==> src/rtl/fifo_rd_stream_pkg.sv <==
// Shared defaults and helpers for the async FIFO read-side stream logic.
// The async FIFO benches import this package as well.
package fifo_rd_stream_pkg;

  localparam int DATA_SIZE_DEF = 8;
  localparam int PKT_LEN_DEF   = 4;
  localparam int CNT_W_DEF     = 16;

  // Bit 0 is "O holds a word", bit 1 is "S holds a word", so both flags are plain flops.
  typedef enum logic [1:0] {
    OCC_EMPTY = 2'b00,
    OCC_ONE   = 2'b01,
    OCC_FULL  = 2'b11
  } skid_occ_e;

  function automatic int beat_width(input int pkt_len);
    if ($clog2(pkt_len) < 1) begin
      beat_width = 1;
    end else begin
      beat_width = $clog2(pkt_len);
    end
  endfunction

endpackage

==> src/rtl/fifo_rd_stream_if.sv <==
// FIFO read port plus outgoing valid/ready stream, bundled for the read-side consumer.
interface fifo_rd_stream_if
  import fifo_rd_stream_pkg::*;
#(
  parameter int DATA_SIZE = DATA_SIZE_DEF,
  parameter int CNT_W     = CNT_W_DEF
) ();

  logic                 rempty;
  logic [DATA_SIZE-1:0] rdata;
  logic                 rinc;
  logic                 m_valid;
  logic                 m_ready;
  logic [DATA_SIZE-1:0] m_data;
  logic                 m_last;
  logic [CNT_W-1:0]     pkt_cnt;

  modport master (
    input  rempty, rdata, m_ready,
    output rinc, m_valid, m_data, m_last, pkt_cnt
  );

  modport slave (
    output rempty, rdata, m_ready,
    input  rinc, m_valid, m_data, m_last, pkt_cnt
  );

endinterface

==> src/rtl/fifo_rd_stream_skid_buffer.sv <==
// Two-entry skid buffer: main register O drives the stream, S absorbs one word of backpressure.
module skid_buffer
  import fifo_rd_stream_pkg::*;
#(
  parameter int DATA_SIZE = DATA_SIZE_DEF
) (
  input  logic                 clk,
  input  logic                 rst,
  input  logic                 in_valid,
  output logic                 in_ready,
  input  logic [DATA_SIZE-1:0] in_data,
  output logic                 m_valid,
  input  logic                 m_ready,
  output logic [DATA_SIZE-1:0] m_data
);

  skid_occ_e            occ_r;
  skid_occ_e            occ_nxt_s;
  logic [DATA_SIZE-1:0] o_data_r;
  logic [DATA_SIZE-1:0] s_data_r;
  logic                 push_s;
  logic                 pop_s;
  logic                 load_o_in_s;
  logic                 load_o_skid_s;
  logic                 load_s_s;

  // Readiness depends only on the registered S flag, never on m_ready.
  assign in_ready = !occ_r[1] && !rst;
  assign push_s   = in_valid && in_ready;
  assign pop_s    = occ_r[0] && m_ready;
  assign m_valid  = occ_r[0];
  assign m_data   = o_data_r;

  // Occupancy next-state and register load selects.
  always_comb begin
    occ_nxt_s     = occ_r;
    load_o_in_s   = 1'b0;
    load_o_skid_s = 1'b0;
    load_s_s      = 1'b0;
    case (occ_r)
      OCC_EMPTY: begin
        if (push_s) begin
          load_o_in_s = 1'b1;
          occ_nxt_s   = OCC_ONE;
        end else begin
          occ_nxt_s = OCC_EMPTY;
        end
      end
      OCC_ONE: begin
        if (push_s && pop_s) begin
          load_o_in_s = 1'b1;
          occ_nxt_s   = OCC_ONE;
        end else if (push_s) begin
          load_s_s  = 1'b1;
          occ_nxt_s = OCC_FULL;
        end else if (pop_s) begin
          occ_nxt_s = OCC_EMPTY;
        end else begin
          occ_nxt_s = OCC_ONE;
        end
      end
      OCC_FULL: begin
        if (pop_s) begin
          load_o_skid_s = 1'b1;
          occ_nxt_s     = OCC_ONE;
        end else begin
          occ_nxt_s = OCC_FULL;
        end
      end
      default: begin
        occ_nxt_s = OCC_EMPTY;
      end
    endcase
  end

  // Occupancy state register.
  always_ff @(posedge clk) begin
    if (rst) begin
      occ_r <= OCC_EMPTY;
    end else begin
      occ_r <= occ_nxt_s;
    end
  end

  // Data registers for O and S.
  always_ff @(posedge clk) begin
    if (rst) begin
      o_data_r <= {DATA_SIZE{1'b0}};
      s_data_r <= {DATA_SIZE{1'b0}};
    end else begin
      if (load_o_in_s) begin
        o_data_r <= in_data;
      end else if (load_o_skid_s) begin
        o_data_r <= s_data_r;
      end else begin
        o_data_r <= o_data_r;
      end
      if (load_s_s) begin
        s_data_r <= in_data;
      end else begin
        s_data_r <= s_data_r;
      end
    end
  end

endmodule

==> src/rtl/fifo_rd_stream.sv <==
// Read-side FIFO consumer: pops FWFT words into a skid buffer and frames the
// resulting stream into fixed-length packets with a completed-packet counter.
module fifo_rd_stream
  import fifo_rd_stream_pkg::*;
#(
  parameter int DATA_SIZE = DATA_SIZE_DEF,
  parameter int PKT_LEN   = PKT_LEN_DEF,
  parameter int CNT_W     = CNT_W_DEF
) (
  input logic               rclk,
  input logic               rrst,
  fifo_rd_stream_if.master  bus
);

  localparam int                BEAT_W    = beat_width(PKT_LEN);
  localparam logic [BEAT_W-1:0] LAST_BEAT = BEAT_W'(PKT_LEN - 1);

  logic                 in_valid_s;
  logic                 in_ready_s;
  logic                 m_valid_s;
  logic [DATA_SIZE-1:0] m_data_s;
  logic                 hs_s;
  logic                 last_s;
  logic [BEAT_W-1:0]    beat_r;
  logic [CNT_W-1:0]     pkt_cnt_r;

  assign in_valid_s = !bus.rempty;
  assign bus.rinc   = in_valid_s && in_ready_s;

  skid_buffer #(
    .DATA_SIZE (DATA_SIZE)
  ) u_skid (
    .clk      (rclk),
    .rst      (rrst),
    .in_valid (in_valid_s),
    .in_ready (in_ready_s),
    .in_data  (bus.rdata),
    .m_valid  (m_valid_s),
    .m_ready  (bus.m_ready),
    .m_data   (m_data_s)
  );

  assign hs_s        = m_valid_s && bus.m_ready;
  assign last_s      = m_valid_s && (beat_r == LAST_BEAT);
  assign bus.m_valid = m_valid_s;
  assign bus.m_data  = m_data_s;
  assign bus.m_last  = last_s;
  assign bus.pkt_cnt = pkt_cnt_r;

  // Beat index advances on accepted words only, so empty-FIFO bubbles leave it alone.
  always_ff @(posedge rclk) begin
    if (rrst) begin
      beat_r <= {BEAT_W{1'b0}};
    end else if (hs_s) begin
      if (beat_r == LAST_BEAT) begin
        beat_r <= {BEAT_W{1'b0}};
      end else begin
        beat_r <= beat_r + {{(BEAT_W-1){1'b0}}, 1'b1};
      end
    end else begin
      beat_r <= beat_r;
    end
  end

  // Completed-packet counter, wrapping naturally at its width.
  always_ff @(posedge rclk) begin
    if (rrst) begin
      pkt_cnt_r <= {CNT_W{1'b0}};
    end else if (hs_s && last_s) begin
      pkt_cnt_r <= pkt_cnt_r + {{(CNT_W-1){1'b0}}, 1'b1};
    end else begin
      pkt_cnt_r <= pkt_cnt_r;
    end
  end

endmodule

==> src/flat_wrapper.sv <==
// flat-port wrapper written by rule: the top's interface ports become plain ports
module fifo_rd_stream_flat import fifo_rd_stream_pkg::*;
#(
  parameter int DATA_SIZE = DATA_SIZE_DEF,
  parameter int PKT_LEN   = PKT_LEN_DEF,
  parameter int CNT_W     = CNT_W_DEF
)
  (rclk, rrst, bus_rempty, bus_rdata, bus_m_ready, bus_rinc, bus_m_valid, bus_m_data, bus_m_last, bus_pkt_cnt);
  fifo_rd_stream_if #(.DATA_SIZE(DATA_SIZE), .CNT_W(CNT_W)) bus_i ();
  input logic rclk;
  input logic rrst;
  input wire logic [$bits(bus_i.rempty)-1:0] bus_rempty;
  input wire logic [$bits(bus_i.rdata)-1:0] bus_rdata;
  input wire logic [$bits(bus_i.m_ready)-1:0] bus_m_ready;
  output wire logic [$bits(bus_i.rinc)-1:0] bus_rinc;
  output wire logic [$bits(bus_i.m_valid)-1:0] bus_m_valid;
  output wire logic [$bits(bus_i.m_data)-1:0] bus_m_data;
  output wire logic [$bits(bus_i.m_last)-1:0] bus_m_last;
  output wire logic [$bits(bus_i.pkt_cnt)-1:0] bus_pkt_cnt;
  assign bus_i.rempty = bus_rempty;
  assign bus_i.rdata = bus_rdata;
  assign bus_i.m_ready = bus_m_ready;
  assign bus_rinc = bus_i.rinc;
  assign bus_m_valid = bus_i.m_valid;
  assign bus_m_data = bus_i.m_data;
  assign bus_m_last = bus_i.m_last;
  assign bus_pkt_cnt = bus_i.pkt_cnt;
  fifo_rd_stream #(.DATA_SIZE(DATA_SIZE), .PKT_LEN(PKT_LEN), .CNT_W(CNT_W)) u_core (.rclk(rclk), .rrst(rrst), .bus(bus_i));
endmodule
==> config.mk <==
export PLATFORM = ihp-sg13g2
export DESIGN_NAME = fifo_rd_stream_flat
export DESIGN_NICKNAME = d
export VERILOG_FILES = /design/src/rtl/fifo_rd_stream_pkg.sv /design/src/rtl/fifo_rd_stream_if.sv /design/src/rtl/fifo_rd_stream_skid_buffer.sv /design/src/rtl/fifo_rd_stream.sv /design/src/flat_wrapper.sv
export SDC_FILE = /design/constraint.sdc
export NUM_CORES = 1
export LEC_CHECK = 0
export BUFFER_PORTS_ARGS = -buffer_cell sg13g2_buf_2
export CORE_AREA = 20 20 159 93
export CTS_CLUSTER_SIZE = 4
export DETAILED_ROUTE_END_ITERATION = 8
export DIE_AREA = 0 0 179 113
export PLACE_DENSITY_LB_ADDON = 0.15
export SYNTH_ARGS = -nofsm -noshare
export SYNTH_HDL_FRONTEND = slang
export SYNTH_SLANG_ARGS = --single-unit
==> constraint.sdc <==
create_clock -name rclk -period 1.37 [get_ports rclk]
set_clock_uncertainty 0.1 [all_clocks]
set_input_delay 0.3425 -clock rclk [delete_from_list [all_inputs] [get_ports rclk]]
set_output_delay 0.3425 -clock rclk [all_outputs]
set_load 0.005 [all_outputs]
==> summary.txt, run 1 <==
Run status
  • Status: finished clean

Timing
  • Fmax: 0.778 GHz
  • Max-fanout violation count: 0
  • RSZ-0062 raised after global routing: false
  • Min Tclk post-route: 1.29 ns
  • Max Slew Vio Count: 0
  • Tcrit/Tclk final: 0.938
  • Final hold vios: 0
  • Tightest Pin Transition: 0.198 ns
  • Max transition margin: 0.921
  • Setup violators final: 0

Yosys
  • Multiplexer share of the synthesized area: 0.00551
  • Netlist cell types: 33
  • Post-synthesis xor/xnor area fraction: 0.0573
  • Most numerous cell in the Yosys netlist: dfrbpq_1
  • Largest family of logic cells by synthesized area: simple AND/OR/NAND/NOR gates
  • Ranking of synthesized cells by area: dfrbpq_1, a21oi_1, nor2_1, nand2_1, xnor2_1
  • Post-Synthesis Cells: 195
  • Synth Warn #: 1
  • Mean post-synth cell area: 16.9 um2
  • Synth top area share: 0.536
  • Synth Cell Area: 3290 um2
  • Cell taking the most area after synthesis: dfrbpq_1
  • Compound-gate portion of the synthesized area: 0.102
  • Seq/Total Area, Yosys: 0.536
  • Fraction of the mapped netlist area in simple logic gates: 0.263
  • Register bit total from synthesis: 36
  • Most frequent cells after synthesis: dfrbpq_1, nor2_1, a21oi_1, nand2_1, nor3_1
  • Ys flop type: dfrbpq_1

Die
  • Die H: 113 um
  • Core Box Area: 9440 um2
  • Die width: 179 um
  • Initial Utilization: 0.349
  • Site row count: 18
  • Die area: 20200 um2
  • Taps Inserted: 0
  • IO Pins: 39

Drt
  • WL Metal4: 17 um
  • Iteration-0 DRC count of the detailed router: 72
  • Drt total wl: 6110 um
  • Routed vias: 1506
  • Routed vias/inst: 5.19
  • Final ANT Viol Nets: 0
  • Number of remaining DRC errors: 0
  • WL Metal2: 3490 um
  • DR top layer: Metal4
  • Routed Metal3 length: 2610 um
  • Drt pass-1 iters: 4
  • Routed len/inst: 21.1 um

Clock network
  • Root Driver: buf_8
  • H-tree Lvls: 3
  • CTS clk-pin slew, worst paths: 0.03 ns
  • Setup Buffers After CTS: 0
  • CTS Sinks: 36
  • Cts repair resizes: 0
  • TritonCTS clock tree: done
  • Clock Latency Late Sink: 0.17 ns
  • CTS Buffer Depth: 2
  • CTS Buf Count: 9

Worst setup path
  • Worst setup path start: rrst
  • Cell breakdown of the critical path: buf_2, or3_1, inv_2, buf_2
  • CP peak stage delay: 0.20 ns
  • CP dominant cell by count: buf_2
  • CP max FO: 8
  • Worst Setup End Kind: output port
  • Worst path slowest cell: or3_1
  • Setup CP Type: in2out
  • CP arrival: 0.84 ns
  • CP Data Required Time: 0.93 ns
  • Crit start category: primary input
  • Crit path to: bus_rinc
  • RR Startpoint: u_core.bus.pkt_cnt[0]
  • R2r endpoint: u_core.bus.pkt_cnt[10]
  • Reg-to-reg slack, setup: 0.14 ns
  • R2R depth: 5

Placement
  • Number of I/O port buffers: 38
  • Final HPWL from detailed placement: 4740 um
  • Dpl cell area: 3970 um2
  • GPL Wtd Cong: 0.479
  • Inst Count DP: 277

Finish
  • Inserted Diodes: 0
  • Sequential Area: 1760 um2
  • Area occupied by multi-input gates: 1410 um2
  • Area Growth Syn to Fin: 27.6%
  • Fin area: 4200 um2
  • Fillcell total: 579
  • Post-layout net count: 300
  • Layout Cells excl Fill: 290
  • Share of layout cells above drive strength 1: 0.197

Pwr
  • Lkg Pwr: 345 nW
  • VDD IR max: 15800 uV
  • Pwr Density: 556 nW/um2

Global route
  • Grt ovf: 0
  • First-pass GRT wire length: 9840 um
  • Vias in the first global route: 1596
  • GRT Total Usage: 0.0433
  • Initial antenna violation count: 0
  • Pin count of the biggest net entering global routing: 9

Job
  • Total of max-cap violations: 0

Worst hold path
  • HP Class: reg2reg
==> cell usage in the layout, fill, tap and decap left out, types with 2 or more instances in the layout <==
cell type	count
buf_1	14
nor2_1	24
nand2_1	21
buf_8	10
nor4_1	5
o21ai_1	5
nand3_1	5
and3_1	3
nand4_1	8
a21o_1	8
or3_1	2
and2_1	3
a21oi_1	21
nor2b_1	4
buf_2	40
xor2_1	6
nor3_1	10
xnor2_1	7
inv_1	8
dfrbpq_1	36
nand3b_1	2
tiehi	36
==> layout make-up <==
class,instances,share of cell area
flip-flops and latches,36,0.420
multi-input cells,144,0.336
repair buffers,56,0.120
tie cells,36,0.0622
clock buffers,9,0.0505
inverters,5,0.00691
clock inverters,4,0.00518
==> power breakdown <==
part | total (mW) | switching, mW | internal, mW
sequential | 1.45 | 0.00607 | 1.45
combinational | 0.102 | 0.0597 | 0.0418
clock | 0.784 | 0.294 | 0.490
total | 2.34 | 0.360 | 1.98
==> critical path, delay by kind of cell <==
| family | cells | cell delay [ns] |
|---|---|---|
| buffers and inverters | 3 | 0.30 |
| and+or+nand+nor | 1 | 0.20 |
==> worst min path at each step <==
stage,from,endpoint,cells past startpoint
final,u_core.u_skid.s_data_r[3],u_core.u_skid.s_data_r[3],2
after global routing,u_core.u_skid.m_data[7],u_core.u_skid.m_data[7],1
after detailed placement,u_core.u_skid.s_data_r[4],u_core.u_skid.s_data_r[4],2
after CTS,u_core.u_skid.s_data_r[4],u_core.u_skid.s_data_r[4],2
after floorplan,u_core.u_skid.s_data_r[0],u_core.u_skid.s_data_r[0],2
after global placement,u_core.u_skid.s_data_r[4],u_core.u_skid.s_data_r[4],2
==> logic make-up (layout without fill, tap and decap cells) <==
| kind of cell | count (synthesis) | in the layout |
|---|---|---|
| multiplexers | 1 | 1 |
| other | 1 | 36 |
| AND/OR/NAND/NOR | 96 | 96 |
| flip-flops | 36 | 36 |
| buffers and inverters | 14 | 74 |
| AO/OA/AOI/OAI | 34 | 34 |
| XOR/XNOR | 13 | 13 |
==> flip-flops by register name, summed over array words and instances (netlist names) <==
register / cells
u_core.bus.pkt_cnt: 16
u_core.u_skid.m_data: 8
u_core.u_skid.s_data_r: 8
u_core.beat_r: 2
u_core.u_skid.occ_r: 2
==> stage by stage <==
stage	TNS, ns	hold slack, ns	utilization	setup slack (ns)	power [mW]
finish	0	0.198	0.445	0.0848	2.34
global route	0	0.214	0.445	0.0112	2.42
CTS	0	0.198	0.445	0.0685	2.37
detailed placement	-0.154	0.190	0.420	-0.0459	1.57
global placement	-0.0309	0.186	0.420	-0.0285	1.57
floorplan	0	0.178	-	0.178	1.52
==> timing repair <==
item                                   CTS  global route
hold buffers                             0             0
endpoints found under the hold margin    0             0
setup endpoints to repair                0             1
==> per-layer routing <==
layer	vias up	global-route usage
Metal1	853	-
Metal3	6	0.0669
Metal4	0	0
Metal5	-	0
Metal2	647	0.112
Power figures use the tool's default switching activity.
==> run 2: changes to the inputs <==
--- a/config.mk
+++ b/config.mk
@@ -10,7 +10,7 @@
 export CTS_CLUSTER_SIZE = 4
 export DETAILED_ROUTE_END_ITERATION = 8
 export DIE_AREA = 0 0 179 113
-export PLACE_DENSITY_LB_ADDON = 0.15
+export PLACE_DENSITY_LB_ADDON = 0.08
 export SYNTH_ARGS = -nofsm -noshare
 export SYNTH_HDL_FRONTEND = slang
 export SYNTH_SLANG_ARGS = --single-unit
==> run 2 against run 1 <==
Effect of this change: critical endpoint is now bus_m_last; count of clock-buffer cells in the layout is the same; critical path type is now reg2out; die area is the same; total power decreased by 0.12%; critical path depth is 1 lower; maximum frequency up 0.34%; largest power group unchanged; worst hold slack got worse by 0.0013 ns; wire length increased by 0.25%.
==> summary.txt, run 2 (synthesis results as in run 1) <==
Run status
  • Status: finished clean (unchanged)

Global route
  • First-pass GRT wire length: 9550 um (was 9840 um)
  • Initial antenna violation count: 0 (unchanged)
  • Pin count of the biggest net entering global routing: 9 (unchanged)
  • Grt ovf: 0 (unchanged)
  • Vias in the first global route: 1603 (was 1596)
  • GRT Total Usage: 0.0433 (about the same)

Pwr
  • Lkg Pwr: 342 nW (was 345 nW)
  • VDD IR max: 3220 uV (was 15800 uV)
  • Pwr Density: 561 nW/um2 (was 556 nW/um2)

Timing
  • PnR worst setup slack: 0.0892 ns (was 0.0848 ns)
  • RSZ-0062 raised after global routing: false (unchanged)
  • Max Slew Vio Count: 0 (unchanged)
  • Setup_tns: 0 ns (unchanged)
  • Final hold vios: 0 (unchanged)
  • Max-fanout violation count: 0 (unchanged)
  • Tightest Pin Transition: 0.194 ns (was 0.198 ns)
  • Fmax: 0.781 GHz (was 0.778 GHz)
  • Max transition margin: 0.923 (was 0.921)
  • Min Tclk post-route: 1.28 ns (was 1.29 ns)
  • Tcrit/Tclk final: 0.935 (was 0.938)
  • Setup violators final: 0 (unchanged)

Clock network
  • CTS Buffer Depth: 2 (unchanged)
  • Root Driver: buf_8 (unchanged)
  • Setup Buffers After CTS: 0 (unchanged)
  • H-tree Lvls: 3 (unchanged)
  • CTS Buf Count: 9 (unchanged)
  • CTS clk-pin slew, worst paths: 0.03 ns (about the same)
  • TritonCTS clock tree: done (unchanged)
  • Cts repair resizes: 0 (unchanged)
  • CTS Sinks: 36 (unchanged)
  • # hold bufs at CTS: 0 (unchanged)
  • Clock Latency Late Sink: 0.17 ns (about the same)

Worst setup path
  • Worst Setup End Kind: output port (unchanged)
  • Setup CP Type: reg2out (was in2out)
  • CP Data Required Time: 0.93 ns (about the same)
  • Crit start category: flip-flop (was primary input)
  • CP max FO: 6 (was 8)
  • CP arrival: 0.84 ns (about the same)

Placement
  • GPL Wtd Cong: 0.495 (was 0.479)
  • Number of I/O port buffers: 38 (unchanged)
  • DP Worst Slack: -0.00368 ns (was -0.0459 ns)
  • Inst Count DP: 274 (was 277)
  • Final HPWL from detailed placement: 4550 um (was 4740 um)

Worst hold path
  • HP Class: reg2reg (unchanged)

Finish
  • Inserted Diodes: 0 (unchanged)
  • Util after Layout: 0.441 (was 0.445)
  • Share of layout cells above drive strength 1: 0.199 (was 0.197)
  • Max reg flops: 16 (unchanged)
  • Post-layout net count: 297 (was 300)
  • Area Growth Syn to Fin: 26.5% (was 27.6%)
  • Layout Cells excl Fill: 287 (was 290)
  • Commonest cells after routing, fill and taps aside: buf_2, dfrbpq_1, tiehi (unchanged)
  • Most common cell after layout, fill and taps aside: buf_2 (unchanged)

Drt
  • Iteration-0 DRC count of the detailed router: 64 (was 72)
  • Routed len/inst: 21.4 um (was 21.1 um)
  • Number of remaining DRC errors: 0 (unchanged)
  • Drt total wl: 6130 um (was 6110 um)
  • Final ANT Viol Nets: 0 (unchanged)
  • Drt pass-1 iters: 4 (unchanged)
  • Routed vias: 1514 (was 1506)
  • Routed vias/inst: 5.28 (was 5.19)

Die
  • Taps Inserted: 0 (unchanged)
  • Site row count: 18 (unchanged)
  • Core Box Area: 9440 um2 (unchanged)
  • Initial Utilization: 0.349 (unchanged)
  • IO Pins: 39 (unchanged)
  • Die H: 113 um (unchanged)
  • Die area: 20200 um2 (unchanged)
  • Die width: 179 um (unchanged)

Job
  • Total of max-cap violations: 0 (unchanged)
==> run 2: metal layers <==
layer / vias up / part of all wire / GRT usage / wire (um)
Metal1: 847 / - / - / -
Metal2: 649 / 0.52 / 0.102 / 3180
Metal3: 18 / 0.46 / 0.0724 / 2800
Metal4: 0 / 0.025 / 0.00276 / 152
Metal5: - / 0 / 0 / 0
==> run 2: worst paths after layout <==
path,start,to,slack [ns],cells past startpoint
hold / removal,u_core.u_skid.s_data_r[5],u_core.u_skid.s_data_r[5],0.20,2
hold reg to reg,u_core.u_skid.s_data_r[5],u_core.u_skid.s_data_r[5],0.20,2
setup reg to reg,u_core.bus.pkt_cnt[1],u_core.bus.pkt_cnt[11],0.17,5
setup / recovery,u_core.u_skid.occ_r[0],bus_m_last,0.09,3
==> run 2: final cells by class <==
class	instances	area [um2]
clock buffers	9	212
tie cells	36	261
fillers	605	5270
inverters	5	29.0
multi-input cells	144	1410
flip-flops and latches	36	1760
repair buffers	53	466
clock inverters	4	21.8
==> run 2: per-stage QoR <==
stage	cell area (um2)	power, mW	hold WS [ns]
2_1_floorplan	3550	1.52	0.178
3_3_place_gp	3930	1.56	0.185
3_5_place_dp	3930	1.56	0.188
4_1_cts	4170	2.37	0.195
5_1_grt	4170	2.42	0.211
6_report	4170	2.34	0.197
==> run 2: worst max-delay path, stage by stage, from the launching register on <==
cell	delay (ns)
dfrbpq_1	0.21
buf_1	0.15
and3_1	0.20
buf_2	0.11
==> run 2: report_power, final <==
part	switching (mW)	internal, mW	total (mW)
Clock	0.295	0.490	0.786
Combinational	0.0581	0.0384	0.0965
Sequential	0.00671	1.45	1.45
==> run 3: changes to the inputs <==
--- a/config.mk
+++ b/config.mk
@@ -10,7 +10,8 @@
 export CTS_CLUSTER_SIZE = 4
 export DETAILED_ROUTE_END_ITERATION = 8
 export DIE_AREA = 0 0 179 113
-export PLACE_DENSITY_LB_ADDON = 0.08
+export PLACE_DENSITY = 0.62
+export REMOVE_ABC_BUFFERS = 1
 export SYNTH_ARGS = -nofsm -noshare
 export SYNTH_HDL_FRONTEND = slang
 export SYNTH_SLANG_ARGS = --single-unit
==> run 3 against run 2 <==
Effect of this change: critical path depth unchanged; worst setup slack better by 0.0088 ns; clock power down 1%; cell area up 0.61%; via count up 1.5%; wire length up 2.6%; total power down 0.26%; cell count up 0.35%; largest cell class unchanged; highest routed layer unchanged.
==> summary.txt, run 3 (synthesis results as in run 1) <==
Timing
  • Tcrit/Tclk final: 0.928 (was 0.935)
  • Max Slew Vio Count: 0 (unchanged)
  • Max transition margin: 0.923 (about the same)
  • Min Tclk post-route: 1.27 ns (was 1.28 ns)
  • Worst hold slack: 0.195 ns (was 0.197 ns)
  • Tightest Pin Transition: 0.192 ns (was 0.194 ns)
  • Fmax: 0.786 GHz (was 0.781 GHz)
  • Setup_tns: 0 ns (unchanged)
  • PnR worst setup slack: 0.0980 ns (was 0.0892 ns)
  • Max-fanout violation count: 0 (unchanged)
  • RSZ-0062 raised after global routing: false (unchanged)
  • Setup violators final: 0 (unchanged)
  • Final hold vios: 0 (unchanged)

Clock network
  • CTS Buf Count: 9 (unchanged)
  • CTS Buffer Depth: 2 (unchanged)
  • Setup Buffers After CTS: 0 (unchanged)
  • Clock Latency Late Sink: 0.17 ns (about the same)
  • TritonCTS clock tree: done (unchanged)
  • # hold bufs at CTS: 0 (unchanged)
  • Root Driver: buf_8 (unchanged)
  • CTS Sinks: 36 (unchanged)
  • CTS clk-pin slew, worst paths: 0.03 ns (about the same)
  • H-tree Lvls: 3 (unchanged)
  • Cts repair resizes: 0 (unchanged)

Die
  • Die area: 20200 um2 (unchanged)
  • IO Pins: 39 (unchanged)
  • Initial Utilization: 0.349 (unchanged)
  • Die H: 113 um (unchanged)
  • Core Box Area: 9440 um2 (unchanged)
  • Taps Inserted: 0 (unchanged)
  • Die width: 179 um (unchanged)
  • Site row count: 18 (unchanged)

Finish
  • Area occupied by multi-input gates: 1410 um2 (unchanged)
  • Area Growth Syn to Fin: 27.3% (was 26.5%)
  • Fillcell total: 600 (was 605)
  • Post-layout net count: 298 (was 297)
  • Share of layout cells above drive strength 1: 0.205 (was 0.199)
  • Util after Layout: 0.444 (was 0.441)
  • Sequential Area: 1760 um2 (unchanged)
  • Inserted Diodes: 0 (unchanged)
  • Commonest cells after routing, fill and taps aside: buf_2, dfrbpq_1, tiehi (unchanged)
  • Max reg flops: 16 (unchanged)
  • Most common cell after layout, fill and taps aside: buf_2 (unchanged)

Run status
  • Status: finished clean (unchanged)

Worst setup path
  • CP max FO: 6 (unchanged)
  • Reg-to-reg slack, setup: 0.16 ns (was 0.17 ns)
  • Worst Setup End Kind: output port (unchanged)
  • CP Data Required Time: 0.93 ns (about the same)
  • CP arrival: 0.83 ns (was 0.84 ns)
  • Setup CP Type: reg2out (unchanged)
  • Worst setup path start: u_core.u_skid.occ_r[0] (unchanged)
  • Crit start category: flip-flop (unchanged)
  • RR Startpoint: u_core.bus.pkt_cnt[2] (was u_core.bus.pkt_cnt[1])

Placement
  • DP Worst Slack: 0.00484 ns (was -0.00368 ns)
  • GPL Wtd Cong: 0.494 (was 0.495)
  • Final HPWL from detailed placement: 4960 um (was 4550 um)
  • Number of I/O port buffers: 38 (unchanged)

Drt
  • Drt total wl: 6290 um (was 6130 um)
  • Drt pass-1 iters: 4 (unchanged)
  • Number of remaining DRC errors: 0 (unchanged)
  • Final ANT Viol Nets: 0 (unchanged)
  • Routed vias: 1536 (was 1514)
  • Routed len/inst: 21.8 um (was 21.4 um)
  • Iteration-0 DRC count of the detailed router: 109 (was 64)
  • Routed vias/inst: 5.33 (was 5.28)

Pwr
  • Lkg Pwr: 341 nW (was 342 nW)
  • VDD IR max: 4730 uV (was 3220 uV)
  • Pwr Density: 556 nW/um2 (was 561 nW/um2)

Global route
  • First-pass GRT wire length: 10300 um (was 9550 um)
  • Grt ovf: 0 (unchanged)
  • Vias in the first global route: 1617 (was 1603)
  • GRT Total Usage: 0.0459 (was 0.0433)
  • Initial antenna violation count: 0 (unchanged)
  • Pin count of the biggest net entering global routing: 9 (unchanged)

Worst hold path
  • HP Class: reg2reg (unchanged)
  • HP Start: u_core.u_skid.s_data_r[4] (was u_core.u_skid.s_data_r[5])

Job
  • Total of max-cap violations: 0 (unchanged)
## run 3: where the power goes
group / total (mW) / switching (mW) / internal (mW)
Combinational: 0.0989 / 0.0594 / 0.0395
Clock: 0.777 / 0.287 / 0.490
Sequential: 1.45 / 0.00696 / 1.45
Total: 2.33 / 0.353 / 1.98
## run 3: area by class of cell
type | instances | share of cell area
clock inverter | 4 | 0.00519
clock buffer | 9 | 0.0506
multi-input combinational | 144 | 0.337
inverter | 5 | 0.00693
timing repair buffer | 54 | 0.117
tie | 36 | 0.0623
sequential | 36 | 0.421
## run 3: per-stage QoR
stage               power (mW)  cells  instance area, um2
floorplan                 1.51    221                3470
global placement          1.56    275                3960
detailed placement        1.56    275                3960
CTS                       2.36    288                4190
global route              2.41    288                4190
finish                    2.33    288                4190
## run 3: worst paths after layout
path / to / cells after the start
worst min-delay path: u_core.u_skid.s_data_r[4] / 2
worst max register to register: u_core.bus.pkt_cnt[10] / 5
worst max-delay path: bus_m_last / 3
worst min register to register: u_core.u_skid.s_data_r[4] / 2
## run 3: metal layers
layer	part of all wire	GRT usage	vias up	wire [um]
Metal1	-	-	851	-
Metal2	0.57	0.122	652	3570
Metal3	0.40	0.0688	33	2550
Metal4	0.027	0	0	170
Metal5	0	0	-	0
## run 3: worst max-delay path, cell delays in order (launching register included)
cell and delay (ns):
dfrbpq_1 0.21, buf_1 0.14, and3_1 0.20, buf_2 0.11
